==> config.mk <==
export PLATFORM = ihp-sg13g2
export DESIGN_NAME = stream_demux_n
export DESIGN_NICKNAME = d
export VERILOG_FILES = /design/src/rtl/stream_demux_n.sv
export SDC_FILE = /design/constraint.sdc
export NUM_CORES = 1
export LEC_CHECK = 0
export BUFFER_PORTS_ARGS = -buffer_cell sg13g2_buf_1
export CORE_MARGIN = 20
export CORE_UTILIZATION = 47
export CTS_CLUSTER_DIAMETER = 200
export DETAILED_ROUTE_END_ITERATION = 7
export PLACE_DENSITY = 0.74
export SLEW_MARGIN = 5
export SYNTH_ARGS = -nofsm -noshare
export SYNTH_HDL_FRONTEND = slang
export SYNTH_SLANG_ARGS = --single-unit
==> constraint.sdc <==
create_clock -name clk -period 1.7 [get_ports clk]
set_input_delay 0.17 -clock clk [delete_from_list [all_inputs] [get_ports clk]]
set_output_delay 0.17 -clock clk [all_outputs]
set_load 0.02 [all_outputs]
==> src/rtl/stream_demux_n.sv <==
// -----------------------------------------------------------------------------
// stream_demux_n
//
// N-way valid/ready stream demultiplexer. Each input beat is steered to the
// channel named by in_sel and parked in that channel's one-entry output
// register. Back-pressure is tracked per channel, so a stalled consumer only
// blocks beats addressed to its own channel.
//
// Parameters:
//   WIDTH     - data bits per beat
//   N_OUT     - number of output channels (2..16)
//   SEL_W     - in_sel width, 2**SEL_W >= N_OUT
//   ZERO_IDLE - 1: an idle lane reads zero; 0: an idle lane shows held data
//
// Ports:
//   clk        - rising-edge clock
//   rst        - synchronous active-high reset
//   in_valid   - input beat present
//   in_ready   - input beat accepted this cycle (combinational, no in_valid path)
//   in_sel     - destination channel, sampled with in_valid
//   in_data    - input payload
//   out_valid  - bit i: channel i holds a beat
//   out_ready  - bit i: channel i consumer accepts
//   out_data   - lane i = bits [i*WIDTH +: WIDTH]
//   drop_pulse - one-cycle pulse after a beat with in_sel >= N_OUT is discarded
//   drop_count - (only with STREAM_DEMUX_DROP_CNT_EN) saturating 16-bit count
//                of discarded beats
//
// Optional feature macro: STREAM_DEMUX_DROP_CNT_EN
// -----------------------------------------------------------------------------
module stream_demux_n #(
    parameter int WIDTH     = 8,
    parameter int N_OUT     = 3,
    parameter int SEL_W     = 2,
    parameter int ZERO_IDLE = 1
) (
    input  logic                     clk,
    input  logic                     rst,
    input  logic                     in_valid,
    output logic                     in_ready,
    input  logic [SEL_W-1:0]         in_sel,
    input  logic [WIDTH-1:0]         in_data,
    output logic [N_OUT-1:0]         out_valid,
    input  logic [N_OUT-1:0]         out_ready,
    output logic [N_OUT*WIDTH-1:0]   out_data,
    output logic                     drop_pulse
`ifdef STREAM_DEMUX_DROP_CNT_EN
    ,
    output logic [15:0]              drop_count
`endif
);

    // Channel count in the same width as a zero-extended select, so the
    // range test below compares like-sized operands.
    localparam logic [SEL_W:0] N_OUT_L = (SEL_W + 1)'(N_OUT);

    // ------------------------------------------------------------------
    // State
    // ------------------------------------------------------------------
    logic [N_OUT-1:0]             vld_q;
    logic [N_OUT-1:0]             vld_d;
    logic [N_OUT-1:0][WIDTH-1:0]  dat_q;
    logic [N_OUT-1:0][WIDTH-1:0]  dat_d;
    logic                         drop_q;
    logic                         drop_d;
`ifdef STREAM_DEMUX_DROP_CNT_EN
    logic [15:0]                  drop_cnt_q;
    logic [15:0]                  drop_cnt_d;
`endif

    // ------------------------------------------------------------------
    // Decode and handshake terms
    // ------------------------------------------------------------------
    logic                         sel_ok_s;    // in_sel names a real channel
    logic [N_OUT-1:0]             sel_hit_s;   // one-hot of in_sel (zero if out of range)
    logic [N_OUT-1:0]             room_s;      // channel can take a beat this cycle
    logic                         in_xfer_s;   // input transfer this cycle
    logic [N_OUT-1:0]             load_s;      // per-channel load
    logic [N_OUT-1:0]             drain_s;     // per-channel output transfer

    // Select decode: one-hot channel hit and in-range flag.
    always_comb begin
        sel_ok_s  = ({1'b0, in_sel} < N_OUT_L);
        sel_hit_s = {N_OUT{1'b0}};
        for (int i = 0; i < N_OUT; i++) begin
            sel_hit_s[i] = (in_sel == SEL_W'(i));
        end
    end

    // Per-channel room and the resulting input-side ready; out-of-range
    // selects are always accepted so they can be discarded.
    always_comb begin
        room_s   = ~vld_q | out_ready;
        in_ready = sel_ok_s ? (|(sel_hit_s & room_s)) : 1'b1;
    end

    // Transfer qualifiers for the input and each output channel.
    always_comb begin
        in_xfer_s = in_valid & in_ready;
        load_s    = sel_hit_s & {N_OUT{in_xfer_s}};
        drain_s   = vld_q & out_ready;
    end

    // Next-state for each channel register. A load wins over a drain, which
    // covers the drain-and-refill case on a full channel without a bubble.
    always_comb begin
        vld_d = vld_q;
        dat_d = dat_q;
        for (int i = 0; i < N_OUT; i++) begin
            if (load_s[i]) begin
                vld_d[i] = 1'b1;
                dat_d[i] = in_data;
            end else if (drain_s[i]) begin
                vld_d[i] = 1'b0;
                dat_d[i] = dat_q[i];
            end else begin
                vld_d[i] = vld_q[i];
                dat_d[i] = dat_q[i];
            end
        end
    end

    // Discard tracking for out-of-range selects.
    always_comb begin
        drop_d = in_xfer_s & ~sel_ok_s;
    end

`ifdef STREAM_DEMUX_DROP_CNT_EN
    // Saturating discard counter; steps on the same edge that raises drop_pulse.
    always_comb begin
        if (drop_d) begin
            if (drop_cnt_q == 16'hFFFF) begin
                drop_cnt_d = drop_cnt_q;
            end else begin
                drop_cnt_d = drop_cnt_q + 16'd1;
            end
        end else begin
            drop_cnt_d = drop_cnt_q;
        end
    end
`endif

    // State registers with synchronous reset.
    always_ff @(posedge clk) begin
        if (rst) begin
            vld_q  <= {N_OUT{1'b0}};
            dat_q  <= {(N_OUT*WIDTH){1'b0}};
            drop_q <= 1'b0;
        end else begin
            vld_q  <= vld_d;
            dat_q  <= dat_d;
            drop_q <= drop_d;
        end
    end

`ifdef STREAM_DEMUX_DROP_CNT_EN
    // Discard counter register with synchronous reset.
    always_ff @(posedge clk) begin
        if (rst) begin
            drop_cnt_q <= 16'h0000;
        end else begin
            drop_cnt_q <= drop_cnt_d;
        end
    end
`endif

    // ------------------------------------------------------------------
    // Outputs: all driven from registers; an idle lane is optionally
    // masked to zero so consumers never see stale payload.
    // ------------------------------------------------------------------

    // Output lane assembly from the channel registers.
    always_comb begin
        out_valid = vld_q;
        out_data  = {(N_OUT*WIDTH){1'b0}};
        for (int i = 0; i < N_OUT; i++) begin
            if ((ZERO_IDLE != 0) && !vld_q[i]) begin
                out_data[i*WIDTH +: WIDTH] = {WIDTH{1'b0}};
            end else begin
                out_data[i*WIDTH +: WIDTH] = dat_q[i];
            end
        end
    end

    // Discard pulse and optional counter outputs.
    always_comb begin
        drop_pulse = drop_q;
`ifdef STREAM_DEMUX_DROP_CNT_EN
        drop_count = drop_cnt_q;
`endif
    end

endmodule

==> flow_summary.toml, run 1 <==
[cells_and_area]
nFillCells = 264
stdcell_count = 213
antenna_cells = 0
nNetsFinal = 231
drive_above_1_share_pct = 3.286
final_common_cell = "buf_1"
final_core_util_pct = 62.77
final_cell_mix = "buf_1 (54), nor2b_1 (32), dfrbpq_1 (28), tiehi (28)"
area_growth_pct = 21.17

[logic_synthesis]
yosys_warnings = 1
ys_ff_latch = 28
syn_area_per_cell_um2 = 19.30
synthDistinctLibCells = 21
syn_inst = 135
yosysSeqAreaShare_pct = 52.65
synth_area_um2 = 2605

[flow_run]
maxCapViolations = 0

[global_routing]
antenna_found_initial = 0
first_global_vias = 1089
overflow = 0
grt_max_degree = 9
grt_pass1_wl_um = 6998
grt_use_total_pct = 5.026

[clock_network]
clock_latency_ns = 0.19
cts_max_level = 2
numCtsBuffers = 5
clkTransAtPathRegs_ns = 0.05
tritoncts = "done"
ctsHoldBuffers = 0
cts_setup_buffers = 0
cts.sinks = 28
post_cts_resized = 0
cts_root_buf = "buf_4"
clockBufferDepth = 2

[sta]
slew_violations = 0
fin_setup_tns_ns = 0
slew_headroom_pct = 90.05
rsz0062_at_grt = "no"
drv_fanout = 0
fmax_mhz = 995.8
finalHoldViolCount = 0
whs_ns = 0.1541
clock_skew_ns = 0.001751
setup_viol = 0
fin_crit_sh_pct = 59.07
fin_crit_ns = 1.004
worst_slew_pin_slew_ns = 0.2496

[run_status]
outcome = "completed"

[detailed_routing]
first_pass_iters = 4
drc = 0
post_drt_wl_per_cell_um = 21.74
vias = 1044
drtIter0Drc = 59
wl_um = 4631
via_per_inst = 4.901
ant_nets = 0

[power_and_ir_drop]
p_total_mw = 1.246
vdd.ir_drop.worst_uv = 2665
power_density_nw_per_um2 = 394.7
power.leakage_nw = 130.6

[die]
die_h_um = 114.5
nWellTaps = 0
start_util_pct = 51.80
die_w_um = 114.5
row_count = 18
ios = 45
dieArea_um2 = 13100
coreArea_um2 = 5030

[placement]
gp_congestion = 0.5260
dpl.cell_count = 208
io_buffers = 44
hpwl_um = 3904

[critical_path]
start_kind = "flip-flop"
crit_fanout = 8
crit_path_end_kind = "primary output"
arrival_ns = 0.83
worst-setup-path-type = "reg2out"
required_ns = 1.53

[min_path]
hold_path.class = "in2reg"
## flip-flops by register name, indices dropped and copies added, names as in the netlist
| name | cells |
|---|---|
| out_valid | 3 |
| dat_q | 24 |
| drop_pulse | 1 |
## metrics by stage
step / instance area, um^2 / worst slack [ns]
after floorplan: 2801 / 0.8473
after global placement: 3084 / 0.7069
after detailed placement: 3084 / 0.6942
after CTS: 3157 / 0.6793
after global routing: 3157 / 0.5913
final: 3157 / 0.6957
## final timing paths
path	start	end	slack, ns	cells past startpoint
setup / recovery	out_valid[2]$_SDFFE_PP0P_	out_data[19]	0.70	3
hold / removal	in_valid	drop_pulse$_SDFF_PP0_	0.15	3
setup reg to reg	out_valid[1]$_SDFFE_PP0P_	dat_q[14]$_SDFFE_PP0P_	0.77	4
hold reg to reg	out_valid[2]$_SDFFE_PP0P_	out_valid[2]$_SDFFE_PP0P_	0.34	2
## where the power goes
part / internal [mW] / switching (mW)
Sequential: 0.915 / 0.00645
Combinational: 0.0427 / 0.0456
Clock: 0.109 / 0.127
Total: 1.07 / 0.179
## worst max-delay path, stage by stage, from the launching register on
cell,delay (ns)
dfrbpq_1,0.22
buf_1,0.17
and2_1,0.13
buf_1,0.13
## cell families (layout without fill, tap and decap cells)
kind of cell	after synthesis	in the layout	share of synthesized area [%]
AO/OA/AOI/OAI	6	6	2.089
buffers and inverters	9	60	4.387
flip-flops	28	28	52.65
multiplexers	24	24	16.71
other	1	28	0.2786
AND/OR/NAND/NOR	67	67	23.89
## layer usage
layer / GRT usage (%) / wire [um] / vias to the layer above / share of wire, %
Metal1: - / - / 592 / -
Metal3: 7.353 / 1942 / 7 / 42
Metal2: 13.52 / 2651 / 445 / 57
Metal5: 0 / 0 / - / 0
Metal4: 0 / 37 / 0 / 0.80
## synth_stat cells (all sizes together)
library cell | instances | area share (%)
nand2 | 2 | 0.56
o21ai | 3 | 1.0
buf | 8 | 4.2
tiehi | 1 | 0.28
inv | 1 | 0.21
and2 | 24 | 8.4
a21oi | 3 | 1.0
nand3b | 1 | 0.49
nor3 | 1 | 0.35
nand3 | 1 | 0.35
mux2 | 24 | 17
and3 | 1 | 0.49
dfrbpq | 28 | 53
nand4 | 1 | 0.42
nand2b | 3 | 1.3
nor2b | 33 | 12
## area by class of cell
| type | instances | area (um^2) | share of cell area [%] |
|---|---|---|---|
| flip-flops and latches | 28 | 1372 | 43.45 |
| inverters | 1 | 5.443 | 0.1724 |
| clock buffers | 5 | 72.58 | 2.299 |
| multi-input cells | 97 | 1112 | 35.23 |
| tie cells | 28 | 203.2 | 6.437 |
| repair buffers | 54 | 391.9 | 12.41 |
Power figures use the tool's default switching activity.
==> run 2, diff against run 1 <==
- clock period: 1.7 -> 1 ns (I/O delays scaled with it)
==> run 2 against run 1 <==
  * Clock power increased by 72%
  * Global-route usage is 0.29 points higher
  * Critical path depth did not move
  * Wire length increased by 4.9%
  * Utilization rose by 0.40 points
  * Register-to-register slack lost 0.64 ns
  * Cell count increased by 0.47%
  * Combinational power increased by 74%
  * Cell area rose by 0.63%
  * Flip-flop and latch count did not move
  * Critical endpoint is now out_data[9]
  * Largest power group unchanged
  * Highest routed layer unchanged
==> flow_summary.toml, run 2 (synthesis gave the netlist of run 1 again) <==
[die]
die_w_um = 114.5
die_h_um = 114.5
dieArea_um2 = 13100
nWellTaps = 0
ios = 45
row_count = 18
start_util_pct = 51.80
coreArea_um2 = 5030

[placement]
post-place-ws_ns = 0.04874
io_buffers = 44
hpwl_um = 4116
gp_congestion = 0.5233

[detailed_routing]
post_drt_wl_per_cell_um = 22.69
via_per_inst = 5.056
wl_um = 4856
drtIter0Drc = 42
ant_nets = 0
metal2_length_um = 2757
route.metal4.wl_um = 27
drc = 0
vias = 1082
first_pass_iters = 4
wl_metal3_um = 2070

[run_status]
outcome = "completed"

[critical_path]
worst-setup-path-type = "reg2out"
crit_fanout = 8
crit_path_end_kind = "primary output"
required_ns = 0.90
arrival_ns = 0.84
r2r_setup_slack_ns = 0.13
start_kind = "flip-flop"

[clock_network]
clock_latency_ns = 0.19
cts.sinks = 28
clockBufferDepth = 2
cts_max_level = 2
clkTransAtPathRegs_ns = 0.05
cts_root_buf = "buf_4"
tritoncts = "done"
ctsHoldBuffers = 0
numCtsBuffers = 5

[sta]
finalHoldViolCount = 0
fmax_mhz = 1068
setup_viol = 0
clock_skew_ns = 0.001623
fin_crit_ns = 0.9360
fin_crit_sh_pct = 93.60
fin_setup_tns_ns = 0
drv_fanout = 0
slew_headroom_pct = 90.14
setup_slack_ns = 0.06396
worst_slew_pin_slew_ns = 0.2471
slew_violations = 0
rsz0062_at_grt = "no"

[power_and_ir_drop]
power.leakage_nw = 125.1
vdd.ir_drop.worst_uv = 5256
power_density_nw_per_um2 = 670.1

[cells_and_area]
antenna_cells = 0
area_growth_pct = 21.94
largest_register_ff_count = 24
final_common_cell = "buf_1"
drive_above_1_share_pct = 5.607
final_cell_mix = "buf_1 (51), nor2b_1 (32), dfrbpq_1 (28), tiehi (28)"
nNetsFinal = 232
nFillCells = 285
top_register = "dat_q"

[flow_run]
maxCapViolations = 0

[global_routing]
grt_pass1_wl_um = 7416
grt_use_total_pct = 5.317
first_global_vias = 1127
grt_max_degree = 9
antenna_found_initial = 0
overflow = 0

[min_path]
hold_path.class = "in2reg"
[run 2: worst max-delay path, stage by stage (launching register included)]
cell      delay (ns)
dfrbpq_1        0.20
buf_1           0.18
and2_1          0.14
buf_1           0.12
[run 2: metrics by stage]
step                util, %  total power [mW]  hold WS, ns  instances  cell area, um^2
floorplan                 -             1.701       0.1844        162             2801
global placement      61.58             1.735       0.2797        209             3097
detailed placement    61.58             1.741       0.2911        209             3097
CTS                   63.02             2.141      0.08208        214             3170
global route          63.17             2.194      0.07643        214             3177
finish                63.17             2.129      0.08808        214             3177
[run 2: cell type report]
cell class | instances | area [um^2] | area share, %
sequential | 28 | 1372 | 43.18
multi-input combinational | 97 | 1118 | 35.18
clock buffer | 5 | 72.58 | 2.284
timing repair buffer | 55 | 406.4 | 12.79
tie | 28 | 203.2 | 6.396
inverter | 1 | 5.443 | 0.1713
[run 2: worst paths after layout]
check | startpoint | end | cells past startpoint
worst max-delay path | out_valid[1]$_SDFFE_PP0P_ | out_data[9] | 3
worst min register to register | out_valid[2]$_SDFFE_PP0P_ | out_valid[2]$_SDFFE_PP0P_ | 2
worst max register to register | out_valid[0]$_SDFFE_PP0P_ | dat_q[4]$_SDFFE_PP0P_ | 3
worst min-delay path | in_valid | drop_pulse$_SDFF_PP0_ | 3
[run 2: what timing repair did]
| item | in CTS | in global routing |
|---|---|---|
| setup endpoints to repair | 0 | 8 |
| setup buffers | 0 | 0 |
| gates resized for setup | 0 | 2 |
[run 2: power by group]
group	switching, mW	internal (mW)	total, mW
logic	0.0792	0.0750	0.154
clock network	0.222	0.185	0.407
registers	0.0115	1.56	1.57
total	0.313	1.82	2.13
[run 2: metal layers]
layer   GRT usage [%]  up-vias  share of wire (%)
Metal1              -      595                  -
Metal2          13.86      472                 57
Metal3          8.117       15                 43
Metal4              0        0               0.56
Metal5              0        -                  0
==> run 3, diff against run 2 <==
- PLACE_DENSITY: 0.74 -> not set
- PLACE_DENSITY_LB_ADDON: not set -> 0.12
==> run 3 against run 2 <==
  * Fmax is 2.5% higher
  * Cell area about the same
  * Register-to-register slack better by 0.02 ns
  * Worst setup slack improved by 0.023 ns
  * Flip-flop and latch count is the same
  * Sequential share of layout area barely moved
  * Clock power about the same
  * Non-clock buffer count unchanged
  * Critical path depth up 1
  * Via count decreased by 3.6%
  * Die area did not move
  * Critical endpoint is now in_ready
  * Largest cell class unchanged
  * Largest power group unchanged
==> flow_summary.toml, run 3 (synthesis gave the netlist of run 1 again) <==
[clock_network]
cts_max_level = 2
clkTransAtPathRegs_ns = 0.05
tritoncts = "done"
cts_setup_buffers = 0
post_cts_resized = 0
clock_latency_ns = 0.20
ctsHoldBuffers = 0
cts.sinks = 28
cts_root_buf = "buf_4"
numCtsBuffers = 5
clockBufferDepth = 2

[detailed_routing]
vias = 1043
ant_nets = 0
via_per_inst = 4.874
wl_metal3_um = 2090
route.metal4.wl_um = 19
wl_um = 4782
first_pass_iters = 4
metal2_length_um = 2672
drtIter0Drc = 31
post_drt_wl_per_cell_um = 22.35
drc = 0

[cells_and_area]
final_cell_mix = "buf_1 (50), nor2b_1 (32), dfrbpq_1 (28), tiehi (28)"
final_core_util_pct = 63.20
antenna_cells = 0
nNetsFinal = 232
top_register = "dat_q"
stdcell_count = 214
final_common_cell = "buf_1"
drive_above_1_share_pct = 6.075
area_growth_pct = 22.01
largest_register_ff_count = 24

[sta]
clock_skew_ns = 0.001763
slew_violations = 0
rsz0062_at_grt = "yes"
whs_ns = 0.09393
fin_setup_tns_ns = 0
slew_headroom_pct = 90.66
setup_viol = 0
fin_crit_sh_pct = 91.31
worst_slew_pin_slew_ns = 0.2342
fmax_mhz = 1095
drv_fanout = 0
fin_crit_ns = 0.9131
finalHoldViolCount = 0

[critical_path]
crit_fanout = 3
start_kind = "flip-flop"
cp.depth = 4
worst-setup-path-type = "reg2out"
cp_cell_sequence = "nand2b_1 > o21ai_1 > o21ai_1 > buf_1"
crit_path_frequent_cell = "o21ai_1"
crit_path_end_kind = "primary output"
cpMaxStageDelayCell = "dfrbpq_1"
crit_buf_inv = 1
crit_family = "flip-flops"
r2r_cells = 3
arrival_ns = 0.81
required_ns = 0.90
crit_path_max_incr_delay_ns = 0.21

[run_status]
outcome = "completed"

[placement]
io_buffers = 44
hpwl_um = 3994
dpl.cell_count = 209
gp_congestion = 0.5110

[die]
start_util_pct = 51.80
die_w_um = 114.5
dieArea_um2 = 13100
row_count = 18
coreArea_um2 = 5030
nWellTaps = 0
ios = 45
die_h_um = 114.5

[power_and_ir_drop]
power.leakage_nw = 128.0
vdd.ir_drop.worst_uv = 4423
p_total_mw = 2.131
power_density_nw_per_um2 = 670.3

[min_path]
hold_path.class = "in2reg"
hold_path_depth = 3

[global_routing]
antenna_found_initial = 0
grt_pass1_wl_um = 7322
grt_max_degree = 9
grt_use_total_pct = 5.293
overflow = 0
first_global_vias = 1157

[flow_run]
maxCapViolations = 0
==> run 3: changes by cell type in the layout (fill, tap and decap cells not counted) <==
cell / change
buf_2: +1
buf_1: -1
==> run 3: worst min-delay path, delay by kind of cell <==
family / cells / cell delay, ns
simple gates: 2 / 0.09
buf+inv: 1 / 0.08
==> run 3: path summary, 6_finish.rpt <==
path | from | to | slack (ns)
setup reg to reg | out_valid[0]$_SDFFE_PP0P_ | dat_q[7]$_SDFFE_PP0P_ | 0.15
hold reg to reg | out_valid[2]$_SDFFE_PP0P_ | out_valid[2]$_SDFFE_PP0P_ | 0.33
setup / recovery | out_valid[1]$_SDFFE_PP0P_ | in_ready | 0.09
hold / removal | in_valid | drop_pulse$_SDFF_PP0_ | 0.09
==> run 3: area by class of cell <==
cell class | count | area [um^2]
Multi-Input combinational cell | 97 | 1118
Inverter | 1 | 5.443
Timing Repair Buffer | 55 | 408.2
Tie cell | 28 | 203.2
Sequential cell | 28 | 1372
Fill cell | 269 | 1851
Clock buffer | 5 | 72.58
==> run 3: through the flow <==
| step | instance area (um^2) | setup slack (ns) |
|---|---|---|
| 2_1_floorplan | 2801 | 0.1473 |
| 3_3_place_gp | 3097 | 0.08319 |
| 3_5_place_dp | 3097 | 0.04809 |
| 4_1_cts | 3170 | 0.04943 |
| 5_1_grt | 3179 | -0.0003448 |
| 6_report | 3179 | 0.08688 |
==> run 3: metal layers <==
metal   vias up  track usage, %  part of all wire, %
Metal1      594               -                    -
Metal5        -               0                    0
Metal3        6           8.597                   44
Metal4        0               0                 0.40
Metal2      443           13.11                   56
==> run 3: report_power, final <==
part	total (mW)	switching, mW	internal [mW]
Combinational	0.154	0.0788	0.0753
Clock	0.410	0.225	0.185
Sequential	1.57	0.0106	1.56
